==> config.mk <==
export PLATFORM = ihp-sg13g2
export DESIGN_NAME = alu_cmd_scheduler_flat
export DESIGN_NICKNAME = d
export VERILOG_FILES = /design/src/rtl/alu_sched_pkg.sv /design/src/rtl/alu_cmd_scheduler_if.sv /design/src/rtl/rr_arbiter2.sv /design/src/rtl/alu_cmd_scheduler.sv /design/src/flat_wrapper.sv
export SDC_FILE = /design/constraint.sdc
export NUM_CORES = 1
export LEC_CHECK = 0
export ABC_AREA = 1
export CAP_MARGIN = 30
export CELL_PAD_IN_SITES_DETAIL_PLACEMENT = 1
export CELL_PAD_IN_SITES_GLOBAL_PLACEMENT = 2
export CORE_ASPECT_RATIO = 1.1
export CORE_MARGIN = 18
export CORE_UTILIZATION = 37
export CTS_CLUSTER_DIAMETER = 50
export CTS_CLUSTER_SIZE = 7
export DETAILED_ROUTE_END_ITERATION = 12
export DONT_BUFFER_PORTS = 1
export PLACE_DENSITY_LB_ADDON = 0.1
export SETUP_SLACK_MARGIN = 0.5
export SLEW_MARGIN = 40
export SYNTH_ARGS = -nofsm -noshare
export SYNTH_HDL_FRONTEND = slang
export SYNTH_HIERARCHICAL = 1
export SYNTH_SLANG_ARGS = --single-unit
==> constraint.sdc <==
create_clock -name i_clk -period 1.2 [get_ports i_clk]
set_input_delay 0.18 -clock i_clk [delete_from_list [all_inputs] [get_ports i_clk]]
set_output_delay 0.18 -clock i_clk [all_outputs]
set_load 0.005 [all_outputs]
==> src/rtl/alu_sched_pkg.sv <==
// alu_sched_pkg: shared types and constants for the ALU command scheduler
package alu_sched_pkg;
  typedef enum logic [1:0] {S_IDLE, S_ISSUE, S_WAIT, S_RESP} state_e;
  typedef logic [1:0] op_t;
  localparam op_t OP_SUB2B   = 2'b00;
  localparam op_t OP_CMP     = 2'b01;
  localparam op_t OP_ADDCHK  = 2'b10;
  localparam op_t OP_ADDEVEN = 2'b11;
  localparam int ST_ERROR = 0;
  localparam int ST_EVEN  = 1;
  localparam int ST_ONES  = 2;
  localparam int ST_OVF   = 3;
endpackage

==> src/rtl/alu_cmd_scheduler_if.sv <==
// alu_cmd_scheduler_if: requester, ALU and response signals of the scheduler
interface alu_cmd_scheduler_if import alu_sched_pkg::*; #(parameter int N = 8, parameter int M = 4, parameter int CNT_W = 8);
  logic [1:0] i_req_valid;
  logic [1:0] o_req_ready;
  op_t i_req0_op;
  logic [M:0] i_req0_a;
  logic [M:0] i_req0_b;
  op_t i_req1_op;
  logic [M:0] i_req1_a;
  logic [M:0] i_req1_b;
  op_t o_alu_op;
  logic [M:0] o_alu_arg_a;
  logic [M:0] o_alu_arg_b;
  logic [N:0] i_alu_result;
  logic [3:0] i_alu_status;
  logic o_rsp_valid;
  logic i_rsp_ready;
  logic o_rsp_id;
  logic [N:0] o_rsp_result;
  logic [3:0] o_rsp_status;
  logic o_busy;
  logic [CNT_W-1:0] o_err_count;
  modport slave (
    input  i_req_valid, i_req0_op, i_req0_a, i_req0_b, i_req1_op, i_req1_a, i_req1_b,
    input  i_alu_result, i_alu_status, i_rsp_ready,
    output o_req_ready, o_alu_op, o_alu_arg_a, o_alu_arg_b,
    output o_rsp_valid, o_rsp_id, o_rsp_result, o_rsp_status, o_busy, o_err_count
  );
  modport master (
    output i_req_valid, i_req0_op, i_req0_a, i_req0_b, i_req1_op, i_req1_a, i_req1_b,
    output i_alu_result, i_alu_status, i_rsp_ready,
    input  o_req_ready, o_alu_op, o_alu_arg_a, o_alu_arg_b,
    input  o_rsp_valid, o_rsp_id, o_rsp_result, o_rsp_status, o_busy, o_err_count
  );
endinterface

==> src/rtl/rr_arbiter2.sv <==
// rr_arbiter2: two-way round-robin grant; pointer picks the winner on contention
module rr_arbiter2 (
  input  logic [1:0] req_i,
  input  logic       ptr_i,
  output logic [1:0] grant_o
);
  always_comb grant_o = (&req_i) ? {ptr_i, ~ptr_i} : req_i;
endmodule

==> src/rtl/alu_cmd_scheduler.sv <==
// alu_cmd_scheduler: shares one ALU between two requesters, one command in flight
module alu_cmd_scheduler import alu_sched_pkg::*; #(
  parameter int N       = 8,
  parameter int M       = 4,
  parameter int ALU_LAT = 1,
  parameter int CNT_W   = 8
) (
  input  logic i_clk,
  input  logic i_reset,
  alu_cmd_scheduler_if.slave bus
);
  localparam int CW = $clog2(ALU_LAT + 1);
  state_e state_q, state_d;
  logic ptr_q, ptr_d, id_q, id_d;
  logic [CW-1:0] cnt_q, cnt_d;
  op_t op_q, op_d;
  logic [M:0] a_q, a_d, b_q, b_d;
  logic [N:0] res_q, res_d;
  logic [3:0] st_q, st_d;
  logic [CNT_W-1:0] err_q, err_d;
  logic [1:0] grant;
  rr_arbiter2 u_arb (.req_i(bus.i_req_valid), .ptr_i(ptr_q), .grant_o(grant));
  always_comb begin
    state_d = state_q;
    ptr_d   = ptr_q;
    id_d    = id_q;
    cnt_d   = cnt_q;
    op_d    = op_q;
    a_d     = a_q;
    b_d     = b_q;
    res_d   = res_q;
    st_d    = st_q;
    err_d   = err_q;
    case (state_q)
      S_IDLE: if (|grant) begin
        state_d = S_ISSUE;
        id_d    = grant[1];
        ptr_d   = ~grant[1];
        op_d    = grant[1] ? bus.i_req1_op : bus.i_req0_op;
        a_d     = grant[1] ? bus.i_req1_a : bus.i_req0_a;
        b_d     = grant[1] ? bus.i_req1_b : bus.i_req0_b;
      end
      S_ISSUE: begin
        cnt_d   = CW'(ALU_LAT - 1);
        state_d = S_WAIT;
      end
      S_WAIT: if (cnt_q == '0) begin
        res_d   = bus.i_alu_result;
        st_d    = bus.i_alu_status;
        err_d   = (bus.i_alu_status[ST_ERROR] && !(&err_q)) ? err_q + CNT_W'(1) : err_q;
        state_d = S_RESP;
      end else begin
        cnt_d = cnt_q - CW'(1);
      end
      S_RESP: state_d = bus.i_rsp_ready ? S_IDLE : S_RESP;
      default: state_d = S_IDLE;
    endcase
  end
  always_ff @(posedge i_clk) begin
    if (i_reset) begin
      state_q <= S_IDLE;
      ptr_q   <= 1'b0;
      id_q    <= 1'b0;
      cnt_q   <= '0;
      op_q    <= '0;
      a_q     <= '0;
      b_q     <= '0;
      res_q   <= '0;
      st_q    <= '0;
      err_q   <= '0;
    end else begin
      state_q <= state_d;
      ptr_q   <= ptr_d;
      id_q    <= id_d;
      cnt_q   <= cnt_d;
      op_q    <= op_d;
      a_q     <= a_d;
      b_q     <= b_d;
      res_q   <= res_d;
      st_q    <= st_d;
      err_q   <= err_d;
    end
  end
  // Grant is suppressed while reset is asserted so nothing looks accepted.
  assign bus.o_req_ready  = (state_q == S_IDLE && !i_reset) ? grant : 2'b00;
  assign bus.o_alu_op     = op_q;
  assign bus.o_alu_arg_a  = a_q;
  assign bus.o_alu_arg_b  = b_q;
  assign bus.o_rsp_valid  = state_q == S_RESP;
  assign bus.o_rsp_id     = id_q;
  assign bus.o_rsp_result = res_q;
  assign bus.o_rsp_status = st_q;
  assign bus.o_busy       = state_q != S_IDLE;
  assign bus.o_err_count  = err_q;
endmodule

==> src/flat_wrapper.sv <==
// flat-port wrapper written by rule: the top's interface ports become plain ports
module alu_cmd_scheduler_flat import alu_sched_pkg::*;
#(
  parameter int N       = 8,
  parameter int M       = 4,
  parameter int ALU_LAT = 1,
  parameter int CNT_W   = 8
)
  (i_clk, i_reset, bus_i_req_valid, bus_i_req0_op, bus_i_req0_a, bus_i_req0_b, bus_i_req1_op, bus_i_req1_a, bus_i_req1_b, bus_i_alu_result, bus_i_alu_status, bus_i_rsp_ready, bus_o_req_ready, bus_o_alu_op, bus_o_alu_arg_a, bus_o_alu_arg_b, bus_o_rsp_valid, bus_o_rsp_id, bus_o_rsp_result, bus_o_rsp_status, bus_o_busy, bus_o_err_count);
  alu_cmd_scheduler_if #(.N(N), .M(M), .CNT_W(CNT_W)) bus_i ();
  input  logic i_clk;
  input  logic i_reset;
  input wire logic [$bits(bus_i.i_req_valid)-1:0] bus_i_req_valid;
  input wire logic [$bits(bus_i.i_req0_op)-1:0] bus_i_req0_op;
  input wire logic [$bits(bus_i.i_req0_a)-1:0] bus_i_req0_a;
  input wire logic [$bits(bus_i.i_req0_b)-1:0] bus_i_req0_b;
  input wire logic [$bits(bus_i.i_req1_op)-1:0] bus_i_req1_op;
  input wire logic [$bits(bus_i.i_req1_a)-1:0] bus_i_req1_a;
  input wire logic [$bits(bus_i.i_req1_b)-1:0] bus_i_req1_b;
  input wire logic [$bits(bus_i.i_alu_result)-1:0] bus_i_alu_result;
  input wire logic [$bits(bus_i.i_alu_status)-1:0] bus_i_alu_status;
  input wire logic [$bits(bus_i.i_rsp_ready)-1:0] bus_i_rsp_ready;
  output wire logic [$bits(bus_i.o_req_ready)-1:0] bus_o_req_ready;
  output wire logic [$bits(bus_i.o_alu_op)-1:0] bus_o_alu_op;
  output wire logic [$bits(bus_i.o_alu_arg_a)-1:0] bus_o_alu_arg_a;
  output wire logic [$bits(bus_i.o_alu_arg_b)-1:0] bus_o_alu_arg_b;
  output wire logic [$bits(bus_i.o_rsp_valid)-1:0] bus_o_rsp_valid;
  output wire logic [$bits(bus_i.o_rsp_id)-1:0] bus_o_rsp_id;
  output wire logic [$bits(bus_i.o_rsp_result)-1:0] bus_o_rsp_result;
  output wire logic [$bits(bus_i.o_rsp_status)-1:0] bus_o_rsp_status;
  output wire logic [$bits(bus_i.o_busy)-1:0] bus_o_busy;
  output wire logic [$bits(bus_i.o_err_count)-1:0] bus_o_err_count;
  assign bus_i.i_req_valid = bus_i_req_valid;
  assign bus_i.i_req0_op = bus_i_req0_op;
  assign bus_i.i_req0_a = bus_i_req0_a;
  assign bus_i.i_req0_b = bus_i_req0_b;
  assign bus_i.i_req1_op = bus_i_req1_op;
  assign bus_i.i_req1_a = bus_i_req1_a;
  assign bus_i.i_req1_b = bus_i_req1_b;
  assign bus_i.i_alu_result = bus_i_alu_result;
  assign bus_i.i_alu_status = bus_i_alu_status;
  assign bus_i.i_rsp_ready = bus_i_rsp_ready;
  assign bus_o_req_ready = bus_i.o_req_ready;
  assign bus_o_alu_op = bus_i.o_alu_op;
  assign bus_o_alu_arg_a = bus_i.o_alu_arg_a;
  assign bus_o_alu_arg_b = bus_i.o_alu_arg_b;
  assign bus_o_rsp_valid = bus_i.o_rsp_valid;
  assign bus_o_rsp_id = bus_i.o_rsp_id;
  assign bus_o_rsp_result = bus_i.o_rsp_result;
  assign bus_o_rsp_status = bus_i.o_rsp_status;
  assign bus_o_busy = bus_i.o_busy;
  assign bus_o_err_count = bus_i.o_err_count;
  alu_cmd_scheduler #(.N(N), .M(M), .ALU_LAT(ALU_LAT), .CNT_W(CNT_W)) u_core (.i_clk(i_clk), .i_reset(i_reset), .bus(bus_i));
endmodule
# --- Word-level counts from Yosys, hierarchy flattened ---
# Index checks and enable logic that the tools add are counted.
totals:
  ff_bits: 38
  input_bits: 42
  out_inout_bits: 38
  word_cells: 45
op_classes:
  n_bitwise: 3
  eq_ne: 5
  n_addsub: 2
  mux: 11
  n_reduce_logical: 14
op_table:
  columns: ["cell", "count"]
  rows:
  - ["$mux 2", 6]
  - ["$mux 5", 2]
  - ["$add 8x1->8 const B", 1]
  - ["$pmux 2 s4", 1]
  - ["$reduce_and 2->1", 4]
  - ["$reduce_and 8->1", 1]
  - ["$eq 2x2->1 const B", 2]
  - ["$reduce_bool 2->1", 2]
  - ["$not 1->1", 3]
  - ["$reduce_and 3->1", 1]
  - ["$eq 2x1->1 const B", 1]
  - ["$logic_and 1x1->1", 2]
  - ["$logic_not 1->1", 2]
  - ["$logic_not 2->1", 1]
  - ["$ne 2x1->1 const B", 1]
  - ["$ne 2x2->1 const B", 1]
  - ["$pmux 1 s2", 1]
  - ["$reduce_or 2->1", 1]
  - ["$mux 1", 1]
  - ["$sub 1x1->1 const B", 1]

# --- Longest topological paths before layout ---
# Gate-level depths: netlist of the first run.
logic_depth:
  ltp_word: 5
  mapped_depth: 8
  ltp_nobuf: 8

# --- Hierarchy ---
# Netlist of the first run, hierarchy kept.
by_module_without_submodules:
  columns: ["mod", "seq_area_each_um2", "instances", "cells_each", "area_each_um2"]
  rows:
  - ["alu_cmd_scheduler", 1812.6, 1, 206, 3255.0]
  - ["rr_arbiter2", 0.0, 1, 5, 54.4]

# --- Worst setup path before layout of the first run ---
# OpenSTA, ideal clock, no wires.
synth_path:
  kind: "register to register"
  from: "register u_core.err_q[0], in the netlist u_core/bus.o_err_count[0]"
  to: "register u_core.err_q[0], in the netlist u_core/bus.o_err_count[0]"
  slack_ps: 221
  stages_incl_launch_ff: 9
  n_path_buf: 1
  period_less_slack_ps: 979
  setup_time_ps: 118
  arrival_time_ps: 861
  required_ps: 1082
  cell_sequence: "dfrbpq_1 > nand3_1 > nor3_2 > nand4_1 > buf_4 > nand2_2 > inv_2 > nor2_1 > nor2_1"
synth_between:
  elab_chain_len: 4
  word_cells_on_any_way: 5
  cone_classes: "add/sub (1); reduce/logical (4)"
synth_lines:
  columns: ["element", "line", "text"]
  rows:
  - ["start, declared", "alu_cmd_scheduler.sv:20", "logic [CNT_W-1:0] err_q, err_d;"]
  - ["start signal, assigned", "alu_cmd_scheduler.sv:81", "err_q <= err_d;"]
  - ["parallel branches: the longest is 4 deep, another holds $add 8x1->8", null, null]
# Parallel ways; which one is timed is not known.
# A chain may end at the register's enable or synchronous reset.

# --- Worst setup path in the final report of the first run ---
layout_path:
  from: "register u_core.err_q[2], in the netlist u_core/bus.o_err_count[2]"
  to: "register u_core.err_q[6], in the netlist u_core/bus.o_err_count[6]"
# Same word-level chain as after synthesis.

==> run_results.csv, run 1 <==
group,metric,value,unit
setup_path,path_class,"register to register",
clock_tree,clk_latency,230,ps
placed_design,gp_congestion,0.524,
pwr,internal_power,2.36,mW
routing,dr.first_iter.drc_count,87,
setup_path,r2r_slack,130,ps
setup_path,worstPathRequired,1320,ps
timing,drv_fanout,0,
routing,postRouteAntennaNets,0,
synthesis,synth_cell_type_count,24,
floorplan,start_util,37.5,%
setup_path,endpoint_kind,"register",
cells_and_area,nFillCells,616,
pwr,p_switching,0.583,mW
cells_and_area,num_antenna_cells,0,
timing,worst_pin_slew,188,ps
cells_and_area,syn_to_final_growth,35.7,%
setup_path,worstSetupStartpointType,"register",
timing,setup_viol,0,
timing,hold_ws,-3.43,ps
pwr,p_leak,267,nW
global_routing,antenna_found_initial,0,
routing,wl_metal3,3.24,mm
pwr,p_per_area,655,mW/mm²
floorplan,die_w,126,µm
routing,drc_errors,0,
floorplan,ios,80,
global_routing,grt_max_degree,12,
timing,period_needed,1070,ps
global_routing,grt_pass1_vias,1670,
routing,routedWlPerCell,26.9,µm
timing,rsz0062_at_grt,"yes",
synthesis,synthCells,211,
min_path,min_path_type,"input pin to register",
global_routing,grt_pass1_wl,12.0,mm
clock_tree,root_buffer,"buf_4",
routing,vias_per_cell,5.22,
pwr,peakVddDrop,11.0,mV
timing,maxSlewHeadroom,92.5,%
synthesis,yosys.area_share.simple,14.0,%
global_routing,track_usage,6.71,%
synthesis,synth_mux_area_share,0,%
min_path,min_path_cells,1,
setup_path,path_max_fanout,4,
clock_tree,cts_made_buffers,9,
setup_path,reg2reg_depth,9,
pwr,combPwrFrac,14.9,%
synthesis,yosysMostFrequentCell,"a21oi_1",
routing,dr_total_vias,1583,
clock_tree,cts_buffer_depth,2,
floorplan,taps,0,
timing,slew_violations,0,
placed_design,portBuffers,0,
floorplan,core-area,0.00882,mm²
synthesis,synth_compound_area_share,20.8,%
cells_and_area,multiInputGateArea,0.00134,mm²
floorplan,dieHeight,135,µm
synthesis,yosysTopAreaCell,"dfrbpq_1",
synthesis,synth_warnings,5,
routing,wl,8.16,mm
synthesis,yosys-top-cells-area,"dfrbpq_1 55%, a21oi_1 12%, o21ai_1 7.1%",
synthesis,synth_top_area_share,54.8,%
synthesis,synth_xor_area_share,2.19,%
global_routing,grt-ovfl-total,0,
pwr,seq_power_share,64.2,%
floorplan,num_rows,26,
clock_tree,clock_tree.htree_level_count,3,
timing,worst_clock_skew,6.51,ps
synthesis,synth-seq-cells,37,
cells_and_area,layout-drive-gt1-share,26.4,%
synthesis,synth_comb_area_leader,"compound AO/OA/AOI/OAI gates",
timing,min_period_over_period,89.0,%
timing,finalHoldViolCount,1,
pwr,clkPwrFrac,20.9,%
clock_tree,cts.reportedPaths.clkPinSlew,40,ps
placed_design,place_hpwl,6.05,mm
synthesis,netlist_area,0.00331,mm²
status,violations,"negative hold slack",
setup_path,worstPathArrival,1180,ps
pwr,swShare,19.8,%
routing,dr_wl_metal4,12,µm
synthesis,yosysSeqAreaShare,54.8,%
routing,first_pass_iters,4,
routing,wl_metal2,4.91,mm
synthesis,synth_commonest_cells,"45 x a21oi_1, 37 x dfrbpq_1, 26 x o21ai_1",
floorplan,dieArea,0.0171,mm²
timing,clock.fmax,937,MHz
synthesis,ys.flop_type,"dfrbpq_1",
cells_and_area,num-nets-final,341,
status,status,"finished, violations left",
cells_and_area,regArea,0.00182,mm²
clock_tree,clock_sinks,37,
timing,finalSetupTns,0,ps
job,cap_violations,0,
clock_tree,cts_tree,"built",
synthesis,syn_avg_cell_area,15.7,µm²
-- cell families (layout without fill, tap and decap cells) --
group,count (synthesis),in the layout
AO/OA/AOI/OAI,74,74
AND/OR/NAND/NOR,54,54
buffers and inverters,40,96
flip-flops,37,37
XOR/XNOR,5,5
other,1,37
-- what timing repair did --
item,CTS,global route
hold endpoints to repair,3,9
cloned,0,0
setup endpoints to repair,40,40
setup buffers,20,14
gates resized for setup,45,21
pin swaps,8,10
-- area by class of cell --
class / count / share of cell area (%)
clock buffer: 12 / 3.39
clock inverter: 3 / 0.363
inverter: 28 / 4.36
multi-input combinational: 133 / 29.8
sequential: 37 / 40.6
tie: 37 / 5.98
timing repair buffer: 53 / 15.5
-- critical path, stage by stage (launching register included) --
cell,delay [ps]
dfrbpq_2,220
nand3_1,140
buf_1,100
buf_2,80
nor2_2,70
nand2_2,70
nor3_2,90
nand3_1,90
nand2_1,60
a21oi_2,30
-- per-stage QoR --
stage / instances / worst slack, ps / power [mW] / cell area (µm²) / utilization, %
2_1_floorplan: 247 / 225 / 2.10 / 3700 / -
3_3_place_gp: 254 / 89.9 / 2.15 / 3680 / 41.7
3_5_place_dp: 254 / 21.9 / 2.17 / 3680 / 41.7
4_1_cts: 289 / 178 / 2.90 / 4230 / 48.0
5_1_grt: 303 / 48.7 / 3.08 / 4490 / 50.9
6_report: 303 / 133 / 2.94 / 4490 / 50.9
-- final timing paths --
path                                           startpoint                                      end
setup / recovery   u_core/bus.o_err_count[2]$_SDFFE_PP0P_   u_core/bus.o_err_count[6]$_SDFFE_PP0P_
hold / removal                                    i_reset   u_core/bus.o_err_count[5]$_SDFFE_PP0P_
setup reg to reg   u_core/bus.o_err_count[2]$_SDFFE_PP0P_   u_core/bus.o_err_count[6]$_SDFFE_PP0P_
hold reg to reg   u_core/bus.o_rsp_status[0]$_SDFFE_PP0P_  u_core/bus.o_rsp_status[0]$_SDFFE_PP0P_
-- layer usage --
layer   vias up  part of all wire (%)  GRT usage (%)
Metal1      871                     -              -
Metal2      706                    60           18.9
Metal3        6                    40           9.24
Metal4        0                  0.15              0
Metal5        -                     0              0
-- sequential cells by signal, summed over array words and instances, names as in the netlist --
signal / cells
u_core/ptr_q: 1
u_core/bus.o_rsp_result: 9
u_core/bus.o_alu_arg_a: 5
u_core/bus.o_rsp_status: 4
u_core/bus.o_err_count: 8
u_core/state_q: 2
u_core/bus.o_alu_op: 2
u_core/bus.o_rsp_id: 1
u_core/bus.o_alu_arg_b: 5
-- power groups by stage --
| stage | registers [mW] | logic [mW] | clock network [mW] |
|---|---|---|---|
| after floorplan | 1.88 | 0.222 | 0 |
| after global placement | 1.91 | 0.237 | 0 |
| after detailed placement | 1.92 | 0.252 | 0 |
| after CTS | 1.90 | 0.370 | 0.636 |
| after global routing | 1.90 | 0.482 | 0.693 |
| final | 1.89 | 0.438 | 0.615 |
-- placed cells by master (no fill, tap or decap), types with 10 or more instances in the layout --
cell type,instances
tiehi,37
a21oi_1,35
buf_1,32
dfrbpq_1,31
o21ai_1,26
inv_1,21
buf_8,13
a21oi_2,12
nor2b_1,12
buf_4,10
Power figures use the tool's default switching activity.
==> inputs of run 2 (changes only) <==
- CORE_UTILIZATION: 37 -> 34
- clock period: 1.2 -> 0.9 ns (I/O delays scaled with it)
==> run 2 against run 1 <==
The run ends with negative hold slack, negative setup slack unresolved. Count of clock-buffer cells in the layout rose by 1. Non-clock buffer count rose by 20. Worst hold slack got worse by 44 ps. Combinational power rose by 60%. Clock power rose by 36%. Flip-flop and latch count did not move. Clock skew fell by 1.0 ps.
==> run_results.csv, run 2 (synthesized netlist as in run 1, its figures left out) <==
group,metric,value,unit
timing,drv_fanout,0,
timing,slew_violations,0,
floorplan,dieHeight,139,µm
setup_path,endpoint_kind,"register",
cells_and_area,num_antenna_cells,0,
floorplan,core-area,0.00955,mm²
cells_and_area,final_common_cell,"buf_1",
pwr,peakVddDrop,9.91,mV
timing,period_needed,1030,ps
routing,vias_per_cell,5.24,
floorplan,ios,80,
timing,min_period_over_period,115,%
cells_and_area,final_cell_mix,"45 x buf_1, 37 x tiehi, 35 x a21oi_1",
clock_tree,cts.reportedPaths.clkPinSlew,50,ps
timing,rsz0062_at_grt,"yes",
floorplan,start_util,34.6,%
global_routing,grt-ovfl-total,0,
cells_and_area,largest_reg_flops,9,
clock_tree,clock_sinks,37,
clock_tree,cts_buffer_depth,2,
status,violations,"negative hold slack, negative setup slack",
timing,finalHoldViolCount,10,
cells_and_area,nFillCells,652,
setup_path,worstSetupStartpointType,"register",
status,status,"finished, violations left",
routing,routedWlPerCell,26.6,µm
timing,clock.fmax,968,MHz
floorplan,num_rows,27,
cells_and_area,syn_to_final_growth,48.7,%
routing,first_pass_iters,4,
routing,wl,8.63,mm
pwr,p_leak,294,nW
min_path,min_path_type,"input pin to register",
cells_and_area,num-nets-final,361,
global_routing,track_usage,6.66,%
clock_tree,cts_made_buffers,9,
routing,dr.first_iter.drc_count,98,
clock_tree,root_buffer,"buf_4",
timing,worst_clock_skew,5.49,ps
timing,worst_slack,-133,ps
placed_design,portBuffers,0,
cells_and_area,stdcell_area,0.00492,mm²
placed_design,dpl_cell_area,0.00389,mm²
floorplan,dieArea,0.0181,mm²
clock_tree,clock_tree.htree_level_count,3,
setup_path,path_max_fanout,5,
setup_path,worstPathArrival,1140,ps
global_routing,grt_pass1_vias,1793,
routing,dr_total_vias,1698,
job,cap_violations,0,
global_routing,antenna_found_initial,0,
setup_path,worstPathRequired,1010,ps
routing,drc_errors,0,
timing,worst_pin_slew,169,ps
clock_tree,cts_tree,"built",
timing,setup_viol,31,
timing,hold_ws,-47.4,ps
cells_and_area,fin_cells,324,
floorplan,taps,0,
placed_design,gp_congestion,0.537,
routing,postRouteAntennaNets,0,
setup_path,path_class,"register to register",
placed_design,place_inst,267,
placed_design,place_hpwl,6.16,mm
global_routing,grt_max_degree,12,
floorplan,die_w,130,µm
pwr,p_per_area,830,mW/mm²
clock_tree,clk_latency,230,ps
cells_and_area,layout-drive-gt1-share,37.7,%
timing,maxSlewHeadroom,93.3,%
global_routing,grt_pass1_wl,12.9,mm
-- run 2: cell count changes in the layout (fill, tap and decap cells not counted), sizes merged --
cell,delta
buf,+21
-- run 2: cell type report --
type	instances	area (µm²)	area share, %
Sequential cell	37	1870	38.1
Multi-Input combinational cell	133	1360	27.6
Timing Repair Buffer	73	1020	20.8
Tie cell	37	269	5.46
Inverter	28	221	4.50
Clock buffer	13	160	3.24
Clock inverter	3	16.3	0.332
-- run 2: repair_timing --
item / CTS / global route
setup buffers: 27 / 14
pin swaps: 16 / 11
hold endpoints to repair: 12 / 21
resized for setup: 80 / 15
setup endpoints to repair: 75 / 75
-- run 2: stage by stage --
step | hold slack (ps) | total power [mW] | TNS, ps | setup slack (ps) | utilization (%)
2_1_floorplan | 206 | 2.83 | -566 | -74.7 | -
3_3_place_gp | 197 | 2.92 | -316 | -80.9 | 40.8
3_5_place_dp | 199 | 2.94 | -880 | -135 | 40.8
4_1_cts | -51.7 | 4.05 | -2220 | -143 | 49.2
5_1_grt | -77.1 | 4.28 | -5010 | -203 | 51.5
6_report | -47.4 | 4.08 | -2560 | -133 | 51.5
-- run 2: critical path, stage by stage, from the launching register on --
cell	delay, ps
dfrbpq_2	200
inv_4	30
a21oi_2	90
buf_1	90
buf_1	70
nor2_2	40
nor2_2	70
buf_8	110
buf_8	80
o21ai_1	80
a21oi_2	70
-- run 2: power breakdown --
part / switching [mW] / internal, mW
Sequential: 0.0833 / 2.46
Clock: 0.411 / 0.426
Combinational: 0.313 / 0.389
-- run 2: path summary, 6_finish.rpt --
| kind | cells past startpoint | end | start | slack, ps |
|---|---|---|---|---|
| worst max-delay path | 10 | u_core/bus.o_alu_arg_a[0]$_SDFFE_PP0P_ | u_core/ptr_q$_SDFFE_PP0P_ | -130 |
| worst min-delay path | 1 | u_core/bus.o_err_count[5]$_SDFFE_PP0P_ | i_reset | -50 |
| worst max register to register | 10 | u_core/bus.o_alu_arg_a[0]$_SDFFE_PP0P_ | u_core/ptr_q$_SDFFE_PP0P_ | -130 |
| worst min register to register | 2 | u_core/bus.o_rsp_status[0]$_SDFFE_PP0P_ | u_core/bus.o_rsp_status[0]$_SDFFE_PP0P_ | 320 |
-- run 2: layer usage --
| layer | up-vias | routed length, µm | global-route usage (%) |
|---|---|---|---|
| Metal5 | - | 0 | 0 |
| Metal4 | 0 | 120 | 0 |
| Metal3 | 23 | 3330 | 9.19 |
| Metal2 | 763 | 5190 | 18.8 |
| Metal1 | 912 | - | - |
==> inputs of run 3 (changes only) <==
- CORE_UTILIZATION: 34 -> 40
- clock period: 0.9 -> 1.25 ns (I/O delays scaled with it)
==> run 3 against run 2 <==
Global-route usage is 0.33 points higher. Clock power is 30% lower. Count of clock-buffer cells in the layout is 1 lower. Highest routed layer unchanged. Final area is 3.7% lower. Routed wire length is 6.0% lower. The run now ends clean. Register-to-register slack better by 320 ps. Sequential share of layout area is 0.39 points higher.
==> run_results.csv, run 3 (synthesized netlist as in run 1, its figures left out) <==
group,metric,value,unit
global_routing,grt_pass1_wl,12.1,mm
floorplan,die_w,123,µm
cells_and_area,fin_cells,312,
cells_and_area,final_cell_mix,"37 x tiehi, 33 x a21oi_1, 32 x buf_1",
routing,drc_errors,0,
timing,min_period_over_period,85.0,%
global_routing,grt_max_degree,12,
setup_path,reg2reg_to,"u_core/bus.o_err_count[1]$_SDFFE_PP0P_",
cells_and_area,fin_util,58.0,%
setup_path,cp-startpoint,"u_core/bus.o_err_count[0]$_SDFFE_PP0P_",
timing,finalSetupTns,0,ps
pwr,combPwrFrac,17.9,%
timing,clock.fmax,941,MHz
min_path,holdPathEnd,"u_core/bus.o_err_count[2]$_SDFFE_PP0P_",
min_path,min_path_cells,1,
cells_and_area,stdcell_area,0.00474,mm²
placed_design,dpl_cell_area,0.00371,mm²
cells_and_area,syn_to_final_growth,43.2,%
pwr,p_switching,0.575,mW
floorplan,core-area,0.00816,mm²
cells_and_area,final_common_cell,"tiehi",
global_routing,use_metal2,19.9,%
clock_tree,cts_buffer_depth,2,
global_routing,grt_use_metal3,9.47,%
clock_tree,root_buffer,"buf_4",
floorplan,dieArea,0.0161,mm²
job,cap_violations,0,
timing,maxSlewHeadroom,92.6,%
floorplan,num_rows,25,
placed_design,place_hpwl,5.89,mm
clock_tree,clock_sinks,37,
global_routing,grt_busiest_layer,"Metal2",
clock_tree,clk_latency,230,ps
setup_path,worstPathArrival,1170,ps
pwr,internal_power,2.35,mW
timing,rsz0062_at_grt,"yes",
clock_tree,clock_tree.htree_level_count,3,
pwr,seq_power_share,62.0,%
clock_tree,cts.reportedPaths.clkPinSlew,40,ps
pwr,peakVddDrop,3.73,mV
cells_and_area,num-nets-final,350,
floorplan,dieHeight,131,µm
timing,worst_slack,187,ps
min_path,min_path_type,"input pin to register",
setup_path,endpoint_kind,"register",
setup_path,worstSetupStartpointType,"register",
clock_tree,cts-hold-fix-buffers,0,
placed_design,place_ws,16.1,ps
global_routing,use_metal4,0,%
routing,vias_per_cell,5.33,
pwr,clkPwrFrac,20.1,%
global_routing,antenna_found_initial,0,
routing,dr_total_vias,1664,
clock_tree,cts_made_buffers,9,
timing,period_needed,1060,ps
global_routing,grt-ovfl-total,0,
timing,drv_fanout,0,
routing,first_pass_iters,4,
timing,finalHoldViolCount,0,
floorplan,taps,0,
min_path,min_from,"i_reset",
routing,dr.first_iter.drc_count,73,
routing,postRouteAntennaNets,0,
pwr,p_per_area,617,mW/mm²
placed_design,gp_congestion,0.557,
routing,wl,8.12,mm
global_routing,track_usage,6.99,%
timing,worst_clock_skew,3.70,ps
timing,setup_viol,0,
timing,slew_violations,0,
cells_and_area,layout-drive-gt1-share,27.9,%
pwr,swShare,19.7,%
floorplan,ios,80,
setup_path,worstPathRequired,1360,ps
pwr,p_leak,216,nW
routing,wl_metal2,4.96,mm
cells_and_area,largest_reg_flops,9,
global_routing,grt_pass1_vias,1734,
floorplan,start_util,40.5,%
setup_path,reg2reg_from,"u_core/bus.o_err_count[0]$_SDFFE_PP0P_",
routing,routedWlPerCell,26.0,µm
cells_and_area,num_antenna_cells,0,
setup_path,reg2reg_depth,8,
status,status,"finished, final reports clean",
placed_design,place_inst,259,
routing,wl_metal3,3.10,mm
timing,worst_pin_slew,184,ps
routing,dr_wl_metal4,52,µm
setup_path,path_class,"register to register",
placed_design,portBuffers,0,
setup_path,r2r_slack,190,ps
clock_tree,cts_tree,"built",
setup_path,path_max_fanout,6,
## run 3: cell types whose count changed in the layout (fill, tap and decap cells not counted), sizes merged
cell  before  now
buf       86   74
## run 3: layout make-up
class,count,area [µm²]
clock buffers,12,152
clock inverters,3,16.3
fillers,547,3430
inverters,28,192
multi-input cells,133,1330
flip-flops and latches,37,1820
tie cells,37,269
repair buffers,62,953
## run 3: per-stage QoR
step           hold WS, ps  power (mW)
6_report              10.6        2.92
5_1_grt              -13.5        3.05
4_1_cts               2.07        2.87
3_5_place_dp           250        2.09
3_3_place_gp           249        2.07
2_1_floorplan          259        2.01
## run 3: repair_timing
action | 4_1_cts | 5_1_grt
setup endpoints to repair | 39 | 39
gates cloned | 0 | 0
setup buffers | 31 | 7
pin swaps | 16 | 12
endpoints found under the hold margin | 0 | 8
resized for setup | 62 | 24
## run 3: power groups by stage
| stage | registers [mW] | clock network (mW) | logic [mW] |
|---|---|---|---|
| after detailed placement | 1.84 | 0 | 0.254 |
| after floorplan | 1.81 | 0 | 0.207 |
| after global routing | 1.82 | 0.659 | 0.567 |
| after global placement | 1.83 | 0 | 0.239 |
| final | 1.81 | 0.588 | 0.524 |
| after CTS | 1.82 | 0.605 | 0.448 |
## run 3: how the worst max path moves through the flow
stage	to	slack, ps	cells past startpoint
floorplan	u_core/bus.o_err_count[0]$_SDFFE_PP0P_	280	8
global placement	u_core/bus.o_err_count[1]$_SDFFE_PP0P_	120	7
global route	u_core/bus.o_err_count[0]$_SDFFE_PP0P_	90	8
CTS	u_core/bus.o_err_count[0]$_SDFFE_PP0P_	170	7
finish	u_core/bus.o_err_count[1]$_SDFFE_PP0P_	190	8
detailed placement	u_core/bus.o_err_count[4]$_SDFFE_PP0P_	20	6
## run 3: metal layers
metal	vias to the layer above	share of wire, %
Metal1	888	-
Metal2	765	61
Metal3	11	38
Metal4	0	0.64
Metal5	-	0
## run 3: critical path, stage by stage, from the launching register on
cell      delay, ps
dfrbpq_2        220
nand3_1         160
nor3_2          110
nand4_1         100
buf_2           110
buf_2            80
nand3_1          40
nand2_1          60
nor2_2           50
